### config.mk
export PLATFORM = ihp-sg13g2
export DESIGN_NAME = mmu_sequencer_flat
export DESIGN_NICKNAME = d
export VERILOG_FILES = /design/src/rtl/mmu_pkg.sv /design/src/rtl/mmu_sequencer_if.sv /design/src/rtl/mmu_sequencer_skew_line.sv /design/src/rtl/mmu_sequencer.sv /design/src/flat_wrapper.sv
export SDC_FILE = /design/constraint.sdc
export NUM_CORES = 1
export LEC_CHECK = 0
export BUFFER_PORTS_ARGS = -buffer_cell sg13g2_buf_2
export CORE_MARGIN = 17
export CORE_UTILIZATION = 54
export DETAILED_ROUTE_END_ITERATION = 12
export GPL_ROUTABILITY_DRIVEN = 1
export PLACE_DENSITY = 0.88
export SKIP_CTS_REPAIR_TIMING = 1
export SLEW_MARGIN = 10
export SYNTH_ARGS = -nofsm -noshare
export SYNTH_HDL_FRONTEND = slang
export SYNTH_SLANG_ARGS = --single-unit
### constraint.sdc
create_clock -name clk -period 1.8 [get_ports clk]
set_input_delay 0.36 -clock clk [delete_from_list [all_inputs] [get_ports clk]]
set_output_delay 0.36 -clock clk [all_outputs]
set_load 0.02 [all_outputs]
### src/rtl/mmu_pkg.sv
// Shared types and default geometry for the systolic-array sequencer.
package mmu_pkg;

    localparam int DEF_BIT_WIDTH = 16;
    localparam int DEF_ACC_WIDTH = 40;
    localparam int DEF_DEPTH     = 4;

    typedef enum logic [2:0] {
        IDLE,
        LOAD_WT,
        WT_SETTLE,
        FEED,
        DRAIN,
        RESULT
    } state_t;

    // Lane idx of a packed vector at the default geometry.
    function automatic logic [DEF_BIT_WIDTH-1:0] lane_slice(
        input logic [DEF_BIT_WIDTH*DEF_DEPTH-1:0] vec,
        input int                                 idx
    );
        return vec[idx*DEF_BIT_WIDTH +: DEF_BIT_WIDTH];
    endfunction

endpackage

### src/rtl/mmu_sequencer_if.sv
// Upstream weight/data streams and downstream result handshake of the sequencer.
interface mmu_sequencer_if
    import mmu_pkg::*;
#(
    parameter int BIT_WIDTH = DEF_BIT_WIDTH,
    parameter int ACC_WIDTH = DEF_ACC_WIDTH,
    parameter int DEPTH     = DEF_DEPTH
);
    logic [BIT_WIDTH*DEPTH-1:0] wt_col;
    logic                       wt_valid;
    logic                       wt_ready;
    logic [BIT_WIDTH*DEPTH-1:0] data_vec;
    logic                       data_valid;
    logic                       data_ready;
    logic [ACC_WIDTH*DEPTH-1:0] res_out;
    logic                       res_valid;
    logic                       res_ready;

    modport master (
        output wt_col, wt_valid, data_vec, data_valid, res_ready,
        input  wt_ready, data_ready, res_out, res_valid
    );

    modport slave (
        input  wt_col, wt_valid, data_vec, data_valid, res_ready,
        output wt_ready, data_ready, res_out, res_valid
    );
endinterface

### src/rtl/mmu_sequencer_skew_line.sv
// One lane of the data skewer: DELAY cycles of delay plus the output register.
module skew_line #(
    parameter int BIT_WIDTH = 16,
    parameter int DELAY     = 0
) (
    input  logic                 clk,
    input  logic                 rst,
    input  logic [BIT_WIDTH-1:0] din,
    output logic [BIT_WIDTH-1:0] dout
);
    logic [BIT_WIDTH-1:0] taps [DELAY+1];

    always_ff @(posedge clk) begin
        if (rst) begin
            for (int k = 0; k <= DELAY; k++) taps[k] <= '0;
        end else begin
            taps[0] <= din;
            for (int k = 1; k <= DELAY; k++) taps[k] <= taps[k-1];
        end
    end

    assign dout = taps[DELAY];
endmodule

### src/rtl/mmu_sequencer.sv
// Sequencer for a weight-stationary DEPTHxDEPTH systolic array: loads weight columns,
// feeds diagonally skewed data, waits for the drain and captures the bottom-row result.
//
// state     | meaning
// IDLE      | waiting for start
// LOAD_WT   | accepting DEPTH weight columns, one shift per accepted column
// WT_SETTLE | one quiet cycle after the last column
// FEED      | DEPTH back-to-back data beats into the skewer
// DRAIN     | skewer empties and partial sums reach the bottom row
// RESULT    | result held until downstream takes it
module mmu_sequencer
    import mmu_pkg::*;
#(
    parameter int BIT_WIDTH    = DEF_BIT_WIDTH,
    parameter int ACC_WIDTH    = DEF_ACC_WIDTH,
    parameter int DEPTH        = DEF_DEPTH,
    parameter int DRAIN_CYCLES = 2*DEPTH
) (
    input  logic                       clk,
    input  logic                       rst,
    input  logic                       start,
    input  logic                       reuse_wt,
    mmu_sequencer_if.slave             bus,
    output logic                       mmu_control,
    output logic [BIT_WIDTH*DEPTH-1:0] mmu_wt_arr,
    output logic [BIT_WIDTH*DEPTH-1:0] mmu_data_arr,
    input  logic [ACC_WIDTH*DEPTH-1:0] pe_out,
    output logic                       busy,
    output logic                       wt_loaded,
    output logic                       err_underrun
);
    localparam int CNT_W = $clog2(DEPTH + DRAIN_CYCLES + 1);
    localparam logic [CNT_W-1:0] LANE_LAST  = CNT_W'(DEPTH - 1);
    localparam logic [CNT_W-1:0] DRAIN_LOAD = CNT_W'(DEPTH - 1 + DRAIN_CYCLES);

    state_t                     state, state_nxt;
    logic [CNT_W-1:0]           cnt, cnt_nxt;
    logic                       wt_accept, feed_beat, capture, res_take;
    logic                       clr_err, set_loaded, clr_loaded;
    logic [BIT_WIDTH*DEPTH-1:0] push;

    always_comb begin
        state_nxt  = state;
        cnt_nxt    = cnt;
        wt_accept  = 1'b0;
        feed_beat  = 1'b0;
        capture    = 1'b0;
        res_take   = 1'b0;
        clr_err    = 1'b0;
        set_loaded = 1'b0;
        clr_loaded = 1'b0;
        case (state)
            IDLE: begin
                if (start) begin
                    clr_err = 1'b1;
                    cnt_nxt = LANE_LAST;
                    if (reuse_wt && wt_loaded) begin
                        state_nxt = FEED;
                    end else begin
                        state_nxt  = LOAD_WT;
                        clr_loaded = 1'b1;
                    end
                end
            end
            LOAD_WT: begin
                if (bus.wt_valid) begin
                    wt_accept = 1'b1;
                    if (cnt == '0) state_nxt = WT_SETTLE;
                    else           cnt_nxt   = cnt - CNT_W'(1);
                end
            end
            WT_SETTLE: begin
                set_loaded = 1'b1;
                cnt_nxt    = LANE_LAST;
                state_nxt  = FEED;
            end
            FEED: begin
                feed_beat = 1'b1;
                if (cnt == '0) begin
                    state_nxt = DRAIN;
                    cnt_nxt   = DRAIN_LOAD;
                end else begin
                    cnt_nxt = cnt - CNT_W'(1);
                end
            end
            DRAIN: begin
                if (cnt == '0) begin
                    capture   = 1'b1;
                    state_nxt = RESULT;
                end else begin
                    cnt_nxt = cnt - CNT_W'(1);
                end
            end
            RESULT: begin
                if (bus.res_ready) begin
                    res_take  = 1'b1;
                    state_nxt = IDLE;
                end
            end
            default: state_nxt = IDLE;
        endcase
    end

    // A missing beat still advances the skew so later rows keep their diagonal slot.
    assign push = (feed_beat && bus.data_valid) ? bus.data_vec : '0;

    always_ff @(posedge clk) begin
        if (rst) begin
            state          <= IDLE;
            cnt            <= '0;
            busy           <= 1'b0;
            bus.wt_ready   <= 1'b0;
            bus.data_ready <= 1'b0;
            bus.res_valid  <= 1'b0;
            bus.res_out    <= '0;
            mmu_control    <= 1'b0;
            mmu_wt_arr     <= '0;
            wt_loaded      <= 1'b0;
            err_underrun   <= 1'b0;
        end else begin
            state          <= state_nxt;
            cnt            <= cnt_nxt;
            busy           <= (state_nxt != IDLE);
            bus.wt_ready   <= (state_nxt == LOAD_WT);
            bus.data_ready <= (state_nxt == FEED);
            mmu_control    <= wt_accept;
            mmu_wt_arr     <= wt_accept ? bus.wt_col : '0;
            if (clr_loaded)      wt_loaded <= 1'b0;
            else if (set_loaded) wt_loaded <= 1'b1;
            if (clr_err)                           err_underrun <= 1'b0;
            else if (feed_beat && !bus.data_valid) err_underrun <= 1'b1;
            if (capture) begin
                bus.res_out   <= pe_out;
                bus.res_valid <= 1'b1;
            end else if (res_take) begin
                bus.res_valid <= 1'b0;
            end
        end
    end

    for (genvar i = 0; i < DEPTH; i++) begin : g_lane
        skew_line #(
            .BIT_WIDTH (BIT_WIDTH),
            .DELAY     (i)
        ) u_skew (
            .clk  (clk),
            .rst  (rst),
            .din  (push[i*BIT_WIDTH +: BIT_WIDTH]),
            .dout (mmu_data_arr[i*BIT_WIDTH +: BIT_WIDTH])
        );
    end
endmodule
### src/flat_wrapper.sv
// flat-port wrapper written by rule: the top's interface ports become plain ports
module mmu_sequencer_flat import mmu_pkg::*;
#(
    parameter int BIT_WIDTH    = DEF_BIT_WIDTH,
    parameter int ACC_WIDTH    = DEF_ACC_WIDTH,
    parameter int DEPTH        = DEF_DEPTH,
    parameter int DRAIN_CYCLES = 2*DEPTH
)
  (clk, rst, start, reuse_wt, mmu_control, mmu_wt_arr, mmu_data_arr, pe_out, busy, wt_loaded, err_underrun, bus_wt_col, bus_wt_valid, bus_data_vec, bus_data_valid, bus_res_ready, bus_wt_ready, bus_data_ready, bus_res_out, bus_res_valid);
  mmu_sequencer_if #(.BIT_WIDTH(BIT_WIDTH), .ACC_WIDTH(ACC_WIDTH), .DEPTH(DEPTH)) bus_i ();
  input  logic clk;
  input  logic rst;
  input  logic start;
  input  logic reuse_wt;
  output logic mmu_control;
  output logic [BIT_WIDTH*DEPTH-1:0] mmu_wt_arr;
  output logic [BIT_WIDTH*DEPTH-1:0] mmu_data_arr;
  input  logic [ACC_WIDTH*DEPTH-1:0] pe_out;
  output logic busy;
  output logic wt_loaded;
  output logic err_underrun;
  input wire logic [$bits(bus_i.wt_col)-1:0] bus_wt_col;
  input wire logic [$bits(bus_i.wt_valid)-1:0] bus_wt_valid;
  input wire logic [$bits(bus_i.data_vec)-1:0] bus_data_vec;
  input wire logic [$bits(bus_i.data_valid)-1:0] bus_data_valid;
  input wire logic [$bits(bus_i.res_ready)-1:0] bus_res_ready;
  output wire logic [$bits(bus_i.wt_ready)-1:0] bus_wt_ready;
  output wire logic [$bits(bus_i.data_ready)-1:0] bus_data_ready;
  output wire logic [$bits(bus_i.res_out)-1:0] bus_res_out;
  output wire logic [$bits(bus_i.res_valid)-1:0] bus_res_valid;
  assign bus_i.wt_col = bus_wt_col;
  assign bus_i.wt_valid = bus_wt_valid;
  assign bus_i.data_vec = bus_data_vec;
  assign bus_i.data_valid = bus_data_valid;
  assign bus_i.res_ready = bus_res_ready;
  assign bus_wt_ready = bus_i.wt_ready;
  assign bus_data_ready = bus_i.data_ready;
  assign bus_res_out = bus_i.res_out;
  assign bus_res_valid = bus_i.res_valid;
  mmu_sequencer #(.BIT_WIDTH(BIT_WIDTH), .ACC_WIDTH(ACC_WIDTH), .DEPTH(DEPTH), .DRAIN_CYCLES(DRAIN_CYCLES)) u_core (.clk(clk), .rst(rst), .start(start), .reuse_wt(reuse_wt), .bus(bus_i), .mmu_control(mmu_control), .mmu_wt_arr(mmu_wt_arr), .mmu_data_arr(mmu_data_arr), .pe_out(pe_out), .busy(busy), .wt_loaded(wt_loaded), .err_underrun(err_underrun));
endmodule
Word level (Yosys, flattened, before mapping)
Memories as Yosys holds them, arrays and structs flattened.
Cells that the tools add are included.

cells by class
  add/subtract/negate cells = 1
  equality and inequality tests = 9
  mux-type cells = 43
  bitwise logic cells = 10
  reduce and logical (&&, ||, !) cells = 14

operator list
  kind                                                                count
  16-bit 2-to-1 mux                                                   10
  64-bit 2-to-1 mux                                                   1
  4-bit one-hot mux with 5 select lines                               1
  1-bit 2-to-1 mux                                                    19
  3-bit 2-to-1 mux                                                    6
  3-bit one-hot mux with 6 select lines                               1
  4-bit 2-to-1 mux                                                    4
  16-bit OR reduction                                                 1
  3-bit by 2-bit == test with 1-bit output, second input constant     3
  1-bit OR                                                            9
  3-bit by 1-bit == test with 1-bit output, second input constant     2
  3-bit == test, second input constant                                2
  2-bit OR reduction                                                  3
  5-bit nonzero test                                                  1
  4-bit logical NOT                                                   1
  2-bit inequality test, second input constant                        2
  4-bit by 1-bit subtractor with 4-bit output, second input constant  1
  1-bit logical AND                                                   3
  3-bit logical NOT                                                   1
  3-bit AND reduction                                                 1
  3-bit nonzero test                                                  1
  2-bit 2-to-1 mux                                                    1
  2-bit nonzero test                                                  1
  1-bit logical NOT                                                   1
  1-bit NOT                                                           1

storage, ports and cells
  register bits after elaboration = 238
  RAM bits = 160
  input port bits = 295
  output and inout bits = 295
  logic and storage cells = 92
  memories = 4

memory list
  name                          depth  bits a word  read ports  clocked after memory_dff  wr ports  RTL line                       RTL
  u_core.g_lane[3].u_skew.taps  4      16           4           0                         4         mmu_sequencer_skew_line.sv:11  logic [BIT_WIDTH-1:0] taps [DELAY+1];
  u_core.g_lane[2].u_skew.taps  3      16           3           0                         3         mmu_sequencer_skew_line.sv:11
  u_core.g_lane[1].u_skew.taps  2      16           2           0                         2         mmu_sequencer_skew_line.sv:11
  u_core.g_lane[0].u_skew.taps  1      16           1           0                         1         mmu_sequencer_skew_line.sv:11

Longest topological paths before layout
Gate-level depths: netlist of the first run.

  depth in word-level cells = 5
  mapped depth = 10
  depth with buffers taken out = 5

By module
From an unflattened synthesis of the first run, not the netlist that was laid out.

second synthesis, totals
  cells, all modules = 1371
  area, all modules = 29063.0 µm²

by module, submodules not included
  module                                times used  cells an instance  area an instance (µm²)  seq. area each (µm²)
  mmu_sequencer                         1           998                18367.1                 11659.3
  skew_line at u_core.g_lane[3].u_skew  1           136                4258.4                  3135.3
  skew_line at u_core.g_lane[2].u_skew  1           118                3148.0                  2351.5
  skew_line at u_core.g_lane[1].u_skew  1           85                 2271.6                  1567.6
  skew_line at u_core.g_lane[0].u_skew  1           34                 1017.9                  783.8

Least setup slack after synthesis of the first run
No wires, ideal clock.

  path kind = input-to-reg
  start = input rst
  end = register u_core.mmu_wt_arr[0]
  setup time = 116 ps
  arrival = 1034 ps
  data required time = 1684 ps
  slack = 650 ps
  stages on the path = 7
  buffers on the path = 4
  cells stage by stage = buf_1 -> inv_1 -> and4_1 -> buf_1 -> buf_2 -> buf_2 -> and2_1

on the way
  cells in the longest elaborated chain, start to end = 1

RTL lines
  what                                 RTL line              RTL
  start: declaration                   flat_wrapper.sv:12    input logic rst;
  2-bit OR reduction (no source line)  n/a
  end signal: assignment               mmu_sequencer.sv:127  mmu_wt_arr <= wt_accept ? bus.wt_col : '0;
  end: declaration                     mmu_sequencer.sv:25   output logic [BIT_WIDTH*DEPTH-1:0] mmu_wt_arr,

Every way passes these cells.
A chain may end at the register's enable or synchronous reset.

==> out/metrics.cfg, run 1 <==
[outcome]
status=complete, no violations

[die]
nWellTaps=0
rows=59
ioPinCount=590
die_h_um=259.1
die_area_um2=67140
core_um2=50100
initial_core_util_pct=54.62
die_w_um=259.1

[critical_path]
cp-start-kind=flip-flop
crit_chain=buf_1 -> nor2b_2 -> and2_1 -> and3_1 -> buf_8 -> buf_2 -> buf_1 -> and2_1
worstReg2RegStart=u_core.state[2]
path_max_fanout=8
crit_path_start=u_core.state[2]
worst_ep_arrival_time_ps=1760
crit_required_ps=2010
cp_slowest_cell=and3_1
worstSetupEndpointType=flip-flop
worst-setup-path-type=reg2reg
max_stage_delay_ps=260

[sta]
setup_tns_ps=0
hold_viol=0
worst_slack_ps=243.7
period_needed_ps=1556
fmax_ghz=0.6425
period_share_pct=86.46
drv_fanout=0
tightestPinTransition_ps=304.2
rsz0062_at_grt=no
drv_slew=0
hold_ws_ps=173.9
skew_ps=12.83
slew_headroom_pct=87.87
setup_violations=0

[power_and_ir_drop]
swShare_pct=15.63
p_int_mw=17.48
power_frac_comb_pct=4.8
p_total_mw=20.72
p_sw_mw=3.239
power_density_nw_per_um2=544.4
ir_drop_mv=7.162
seq_power_share_pct=59.3
clockPowerShare_pct=35.9
leakage_nw=1054

[clock_tree]
clk_latency_ps=330
clock-sinks=398
cts_buffers=59
cts_max_path_buffers=3
htreeDepth=3
clk_pin_slew_ps=30
cts_tree=built
cts-root-buf=buf_8

[placed_design]
placed_cell_area_um2=35280
gp_congestion=0.5946
dp_hpwl_mm=53.49
dp_cells=2301
port_buffers=589
pre_cts_ws_ps=143.6

[route]
vias=12366
vias_per_cell=5.224
drc=0
drtIter0Drc=786
wl_per_cell_um=30.05
drt_first_pass_iters=4
drtAntennaViolNets=0
routed_wl_mm=71.14

[final_layout]
fin_cells=2367
final-seq-area_um2=19500
nNetsFinal=2657
antennaDiodeCount=0
postLayoutCoreUtil_pct=75.95
multi_input_area_um2=6505
area_delta_synth_final_pct=39.05
stdcell_area_um2=38050
fillerInstances=1882
drive_above_1_share_pct=28.35

[synth]
yosysTopAreaCell=dfrbpq_1
ys_seq_elements=398
syn_area_per_cell_um2=21.07
synthTopCellsByArea=dfrbpq_1 (71%), nand2_1 (8.6%), a21oi_1 (5.6%), and2_1 (4.3%), nor2b_1 (3.3%)
synth_area_um2=27360
syn_inst=1299
synth_top_area_share_pct=71.25
yosysWarnings=2
synth.distinct_cells=27
yosysSeqAreaShare_pct=71.25

[hold_path]
hp-start=bus_wt_col[36]
hp-class=in2reg

[grt]
antenna_found_initial=0
overflow=0
grt_pass1_wl_mm=100.7
grt_pass1_vias=12233
grt_max_degree=9
grtUsageTotal_pct=13.32

[job]
cap_violations=0

-- cell type report --
cell class / instances / share of cell area (%)
inverters: 7 / 0.1001
repair buffers: 724 / 16.72
flip-flops and latches: 398 / 51.24
multi-input cells: 774 / 17.09
clock buffers: 65 / 7.233
clock inverters: 1 / 0.01907
tie cells: 398 / 7.591
-- registers in the layout, indices dropped and copies added, names as in the netlist --
name and count:
u_core.cnt 4, u_core.wt_loaded 1, u_core.bus.data_ready 1, u_core.state 3, u_core.mmu_control 1, u_core.g_lane.u_skew.taps 160
u_core.err_underrun 1, u_core.bus.wt_ready 1, u_core.busy 1, u_core.bus.res_out 160, u_core.mmu_wt_arr 64, u_core.bus.res_valid 1
-- per-layer routing --
| layer | up-vias | routed length (um) | GRT usage, % | share of wire [%] |
|---|---|---|---|---|
| Metal5 | - | 133 | 0.05200 | 0.19 |
| Metal3 | 516 | 27850 | 18.26 | 39 |
| Metal1 | 6159 | - | - | - |
| Metal4 | 8 | 4071 | 1.021 | 5.7 |
| Metal2 | 5683 | 39080 | 35.90 | 55 |
-- final timing paths --
| check | endpoint | slack [ps] | depth (start not counted) |
|---|---|---|---|
| hold / removal | u_core.mmu_wt_arr[36] | 170 | 2 |
| hold reg to reg | u_core.g_lane[3].u_skew.taps[2][0] | 250 | 1 |
| setup / recovery | u_core.g_lane[2].u_skew.taps[0][7] | 240 | 8 |
| setup reg to reg | u_core.g_lane[2].u_skew.taps[0][7] | 240 | 8 |
-- cells by family (layout without fill, tap and decap cells) --
group | count (synthesis) | count (layout) | share of synthesized area, %
buf+inv | 126 | 797 | 4.979
flops | 398 | 398 | 71.25
simple gates | 595 | 595 | 17.74
other cells | 1 | 398 | 0.02652
compound gates | 179 | 179 | 6.007
-- cells in the final DEF, fill, tap and decap left out, types with 2 or more instances in the layout --
cell,Yosys,final
buf_2,27,598
and2_1,131,131
nor3_1,10,9
nor4_1,3,3
or4_1,2,2
a21o_1,2,2
tiehi,1,398
buf_8,23,10
a21oi_1,168,168
nor2b_1,99,99
a221oi_1,2,2
buf_16,0,56
inv_1,7,7
buf_1,64,124
nor2_1,13,13
o21ai_1,6,6
dfrbpq_1,398,398
nor4_2,3,3
nand2_1,326,326
nand2b_1,2,2
-- cell usage after synthesis --
cell type	count
nand2b_1	2
inv_1	7
a21o_1	2
buf_1	64
nor4_2	3
nor2_1	13
a221oi_1	2
o21ai_1	6
and4_1	1
or2_1	1
buf_2	27
buf_8	23
nor2b_2	1
nor4_1	3
nand2_1	326
a22oi_1	1
and2_1	131
tiehi	1
a21oi_1	168
or4_1	2
buf_4	5
nor3_1	10
nor2b_1	99
dfrbpq_1	398
and3_1	1
nand3b_1	1
nand3_1	1
-- power groups by stage --
stage	logic (mW)	clock network [mW]	registers [mW]
2_1_floorplan	0.452	0	12.4
3_3_place_gp	0.897	0	12.4
3_5_place_dp	0.927	0	12.4
4_1_cts	0.946	7.47	12.3
5_1_grt	1.07	7.77	12.3
6_report	0.990	7.44	12.3
-- critical path, delay by kind of cell, from the launching register on --
family | cells | cell delay, ps
simple gates | 4 | 690
buf+inv | 4 | 560
flops | 1 | 180
(Power assumes the default switching activity.)
==> run 2, diff against run 1 <==
--- a/config.mk
+++ b/config.mk
@@ -6,11 +6,12 @@
 export NUM_CORES = 1
 export LEC_CHECK = 0
 export BUFFER_PORTS_ARGS = -buffer_cell sg13g2_buf_2
+export CAP_MARGIN = 20
 export CORE_MARGIN = 17
 export CORE_UTILIZATION = 54
 export DETAILED_ROUTE_END_ITERATION = 12
 export GPL_ROUTABILITY_DRIVEN = 1
-export PLACE_DENSITY = 0.88
+export PLACE_DENSITY = 0.86
 export SKIP_CTS_REPAIR_TIMING = 1
 export SLEW_MARGIN = 10
 export SYNTH_ARGS = -nofsm -noshare
==> out/metrics.cfg, run 2 (synthesis results as in run 1) <==
[die]
nWellTaps=0  ; unchanged
core_um2=50100  ; unchanged
initial_core_util_pct=54.62  ; unchanged
ioPinCount=590  ; unchanged
rows=59  ; unchanged
die_area_um2=67140  ; unchanged
die_h_um=259.1  ; unchanged
die_w_um=259.1  ; unchanged

[grt]
overflow=0  ; unchanged
antenna_found_initial=0  ; unchanged
grt_pass1_wl_mm=98.80  ; -1.9%
grtUsageTotal_pct=13.08  ; -0.24 points
grt_max_degree=9  ; unchanged
grt_pass1_vias=11982  ; -2.1%

[job]
cap_violations=0  ; unchanged

[clock_tree]
clk_pin_slew_ps=30  ; about the same
cts_tree=built
cts-root-buf=buf_8
cts_max_path_buffers=3  ; unchanged
htreeDepth=3  ; unchanged
clock-sinks=398  ; unchanged
clk_latency_ps=330  ; about the same
cts_buffers=59  ; unchanged

[route]
routed_wl_mm=70.22  ; -1.3%
wl_per_cell_um=29.75  ; -1.0%
drc=0  ; unchanged
dr_wl_metal3_mm=27.66  ; -0.70%
vias=12148  ; -1.8%
drtIter0Drc=887  ; +13%
metal4_length_mm=2.827  ; -31%
drt_first_pass_iters=5  ; +1
vias_per_cell=5.147  ; -1.5%
wl_metal2_mm=39.73  ; +1.7%
drtAntennaViolNets=0  ; unchanged

[final_layout]
multi_input_area_um2=6497  ; -0.11%
reg_top3=u_core.bus.res_out: 160 flops, u_core.g_lane.u_skew.taps: 160 flops, u_core.mmu_wt_arr: 64 flops
fillerInstances=1887  ; +0.27%
final_cell_mix=buf_2 (595), dfrbpq_1 (398), tiehi (398)
nNetsFinal=2650  ; -0.26%
drive_above_1_share_pct=28.35  ; about the same
postLayoutCoreUtil_pct=75.87  ; -0.080 points
final-seq-area_um2=19500  ; unchanged
layout_commonest_cell=buf_2
area_delta_synth_final_pct=38.91
antennaDiodeCount=0  ; unchanged

[critical_path]
crit_chain=or4_1 -> nor3_1 -> buf_8 -> buf_8 -> buf_1 -> buf_1 -> nand2_1 -> a21oi_1
worst-setup-path-type=reg2reg
crit_path_start=u_core.cnt[0]
worstReg2RegStart=u_core.cnt[0]
cp_slowest_cell=or4_1
cp-start-kind=flip-flop
path_max_fanout=8  ; unchanged
crit_required_ps=1990  ; -20 ps
max_stage_delay_ps=250  ; about the same
worstSetupEndpointType=flip-flop
worst_ep_arrival_time_ps=1770  ; about the same

[power_and_ir_drop]
p_sw_mw=3.184  ; -1.7%
power_frac_comb_pct=4.7  ; about the same
p_int_mw=17.47  ; about the same
swShare_pct=15.41  ; -0.22 points
seq_power_share_pct=59.5  ; +0.2 points
power_density_nw_per_um2=543.5  ; -0.17%
leakage_nw=1058  ; +0.32%
ir_drop_mv=12.41  ; +73%
p_total_mw=20.66  ; -0.28%
clockPowerShare_pct=35.8  ; about the same

[sta]
setup_violations=0  ; unchanged
skew_ps=12.85  ; +0.01300 ps
slew_headroom_pct=87.37  ; -0.49 points
drv_fanout=0  ; unchanged
worst_slack_ps=223.6  ; -20.08 ps
hold_viol=0  ; unchanged
drv_slew=0  ; unchanged
period_share_pct=87.58  ; +1.1 points
setup_tns_ps=0  ; unchanged
fmax_ghz=0.6344  ; -1.3%
tightestPinTransition_ps=316.6  ; +12.39 ps
period_needed_ps=1576  ; +20.08 ps
hold_ws_ps=173.5  ; -0.4600 ps
rsz0062_at_grt=no

[placed_design]
gp_congestion=0.5926  ; -0.34%
port_buffers=589  ; unchanged
dp_hpwl_mm=54.89  ; +2.6%
pre_cts_ws_ps=267.0  ; +123.4 ps

[hold_path]
hp-class=in2reg
hp-start=bus_wt_col[18]

[outcome]
status=complete, no violations

-- run 2: cell types whose count changed in the layout (fill, tap and decap cells not counted) --
cell / change
buf_8: +1
buf_2: -3
nor3_1: +1
buf_1: -6
nor3_2: -1
buf_4: +1
-- run 2: final cells by class --
class / count / area share [%]
inverters: 7 / 0.1002
flip-flops and latches: 398 / 51.29
clock buffers: 65 / 7.241
repair buffers: 717 / 16.65
clock inverters: 1 / 0.01909
multi-input cells: 774 / 17.09
tie cells: 398 / 7.599
-- run 2: metrics by stage --
| stage | area [um^2] | std cells |
|---|---|---|
| detailed placement | 35250 | 2294 |
| finish | 38010 | 2360 |
| global route | 38010 | 2360 |
| global placement | 35250 | 2294 |
| floorplan | 30250 | 1696 |
| CTS | 38010 | 2360 |
-- run 2: power by group through the flow --
stage / Clock [mW] / Combinational [mW] / Sequential (mW)
2_1_floorplan: 0 / 0.452 / 12.4
3_3_place_gp: 0 / 0.896 / 12.4
3_5_place_dp: 0 / 0.923 / 12.4
4_1_cts: 7.42 / 0.937 / 12.3
5_1_grt: 7.74 / 1.06 / 12.3
6_report: 7.39 / 0.978 / 12.3
-- run 2: critical path, delay by kind of cell, from the launching register on --
kind / cells / cell delay [ps]
buf+inv: 4 / 540
simple gates: 3 / 540
flops: 1 / 230
compound gates: 1 / 110
-- run 2: worst paths after layout --
path                            cells after the start  slack [ps]                                  end
worst max-delay path                                8         220               u_core.bus.res_out[89]
worst min-delay path                                2         170                u_core.mmu_wt_arr[18]
worst max register to register                      8         220               u_core.bus.res_out[89]
worst min register to register                      1         250  u_core.g_lane[3].u_skew.taps[2][15]
-- run 2: per-layer routing --
metal	global-route usage (%)	vias to the layer above	part of all wire, %
Metal1	-	6152	-
Metal3	18.14	380	39
Metal5	0	-	0.0057
Metal4	0.5619	2	4.0
Metal2	35.51	5614	57
==> run 3, diff against run 2 <==
--- a/config.mk
+++ b/config.mk
@@ -12,8 +12,8 @@
 export DETAILED_ROUTE_END_ITERATION = 12
 export GPL_ROUTABILITY_DRIVEN = 1
 export PLACE_DENSITY = 0.86
+export SETUP_SLACK_MARGIN = 0.4
 export SKIP_CTS_REPAIR_TIMING = 1
-export SLEW_MARGIN = 10
 export SYNTH_ARGS = -nofsm -noshare
 export SYNTH_HDL_FRONTEND = slang
 export SYNTH_SLANG_ARGS = --single-unit
==> out/metrics.cfg, run 3 (synthesis results as in run 1) <==
[outcome]
status=complete, no violations

[sta]
hold_ws_ps=173.1  ; -0.3710 ps
slew_headroom_pct=87.44  ; about the same
period_needed_ps=1351  ; -225.6 ps
period_share_pct=75.04  ; -13 points
drv_slew=0  ; unchanged
hold_viol=0  ; unchanged
worst_slack_ps=449.2  ; +225.6 ps
setup_violations=0  ; unchanged
skew_ps=12.79  ; -0.06170 ps
tightestPinTransition_ps=315.1  ; -1.565 ps
rsz0062_at_grt=yes
drv_fanout=0  ; unchanged
fmax_ghz=0.7403  ; +17%
setup_tns_ps=0  ; unchanged

[critical_path]
cp-start-kind=flip-flop
reg2reg_slack_ps=450  ; +230 ps
worstReg2RegStart=u_core.cnt[1]
path_max_fanout=8  ; unchanged
r2r_cells=8  ; unchanged
path_depth=8  ; unchanged
crit_chain=or4_1 -> nor3_2 -> buf_8 -> buf_8 -> buf_2 -> buf_4 -> nand2_1 -> a21oi_1
cp_common_cell=buf_8
worst-setup-path-type=reg2reg
crit_end=u_core.bus.res_out[89]
cpLargestDelayFamily=simple AND/OR/NAND/NOR gates
cp_slowest_cell=or4_1
crit_required_ps=1990  ; about the same
worst_ep_arrival_time_ps=1540  ; -230 ps
cp_num_buf_inv=4  ; unchanged
crit_path_start=u_core.cnt[1]
rr_endpoint=u_core.bus.res_out[89]
worstSetupEndpointType=flip-flop
max_stage_delay_ps=250  ; about the same

[power_and_ir_drop]
p_total_mw=20.69  ; +0.15%
leakage_nw=1055  ; -0.31%
power_density_nw_per_um2=542.7  ; -0.14%
ir_drop_mv=12.47  ; +0.52%

[die]
initial_core_util_pct=54.62  ; unchanged
die_w_um=259.1  ; unchanged
ioPinCount=590  ; unchanged
rows=59  ; unchanged
die_h_um=259.1  ; unchanged
die_area_um2=67140  ; unchanged
nWellTaps=0  ; unchanged
core_um2=50100  ; unchanged

[placed_design]
pre_cts_ws_ps=267.0  ; unchanged
port_buffers=589  ; unchanged
dp_cells=2294  ; unchanged
gp_congestion=0.5926  ; unchanged
dp_hpwl_mm=54.89  ; unchanged
placed_cell_area_um2=35250  ; unchanged

[grt]
antenna_found_initial=0  ; unchanged
overflow=0  ; unchanged
grtUsageTotal_pct=13.08  ; unchanged
grt_max_degree=9  ; unchanged
grt_pass1_wl_mm=98.80  ; unchanged
grt_pass1_vias=11982  ; unchanged

[route]
drtAntennaViolNets=0  ; unchanged
routed_wl_mm=70.37  ; +0.22%
vias=12185  ; +0.30%
drt_first_pass_iters=5  ; unchanged
drtIter0Drc=873  ; -1.6%
vias_per_cell=5.150  ; about the same
wl_per_cell_um=29.74  ; about the same
drc=0  ; unchanged

[clock_tree]
clk_pin_slew_ps=30  ; about the same
clk_latency_ps=330  ; about the same
cts-root-buf=buf_8
cts_buffers=59  ; unchanged
cts_tree=built
htreeDepth=3  ; unchanged
cts_max_path_buffers=3  ; unchanged
clock-sinks=398  ; unchanged

[final_layout]
drive_above_1_share_pct=29.25  ; +0.90 points
stdcell_area_um2=38120  ; +0.29%
reg_top3=u_core.bus.res_out: 160 flops, u_core.g_lane.u_skew.taps: 160 flops, u_core.mmu_wt_arr: 64 flops
antennaDiodeCount=0  ; unchanged
final_cell_mix=buf_2 (610), dfrbpq_1 (398), tiehi (398)
multi_input_area_um2=6516  ; +0.28%
postLayoutCoreUtil_pct=76.09  ; +0.22 points
final-seq-area_um2=19500  ; unchanged
fin_cells=2366  ; +0.25%
fillerInstances=1874  ; -0.69%
area_delta_synth_final_pct=39.31
layout_commonest_cell=buf_2
nNetsFinal=2656  ; +0.23%

[hold_path]
hp-class=in2reg

[job]
cap_violations=0  ; unchanged

## run 3: where the power goes
group	internal, mW	total, mW	switching [mW]
combinational	0.406	1.01	0.603
clock	4.85	7.39	2.54
sequential	12.2	12.3	0.0594
total	17.5	20.7	3.20
## run 3: area by class of cell
class / count / area share, %
tie cells: 398 / 7.577
clock inverters: 1 / 0.01904
inverters: 7 / 0.09995
repair buffers: 723 / 16.85
flip-flops and latches: 398 / 51.14
clock buffers: 65 / 7.220
multi-input cells: 774 / 17.09
## run 3: metal layers
layer	global-route usage [%]	vias up	wire length, um
Metal1	-	6154	-
Metal2	35.51	5612	39340
Metal3	18.14	417	27640
Metal4	0.5619	2	3391
Metal5	0	-	6
## run 3: worst min path at each step
stage,from,depth (start not counted),endpoint
finish,bus_wt_col[31],2,u_core.mmu_wt_arr[31]
global route,bus_data_vec[58],2,u_core.g_lane[3].u_skew.taps[0][10]
global placement,u_core.g_lane[1].u_skew.taps[0][7],1,u_core.g_lane[1].u_skew.taps[0][23]
floorplan,u_core.g_lane[1].u_skew.taps[0][0],1,u_core.g_lane[1].u_skew.taps[0][16]
CTS,bus_data_vec[61],2,u_core.g_lane[3].u_skew.taps[0][13]
detailed placement,u_core.g_lane[3].u_skew.taps[1][11],1,u_core.g_lane[3].u_skew.taps[2][11]
## run 3: worst register-to-register path: stages, from the launching register on
cell      delay, ps
dfrbpq_1        220
or4_1           250
nor3_2          130
buf_8           130
buf_8            90
buf_2           100
buf_4           120
nand2_1          70
a21oi_1         100
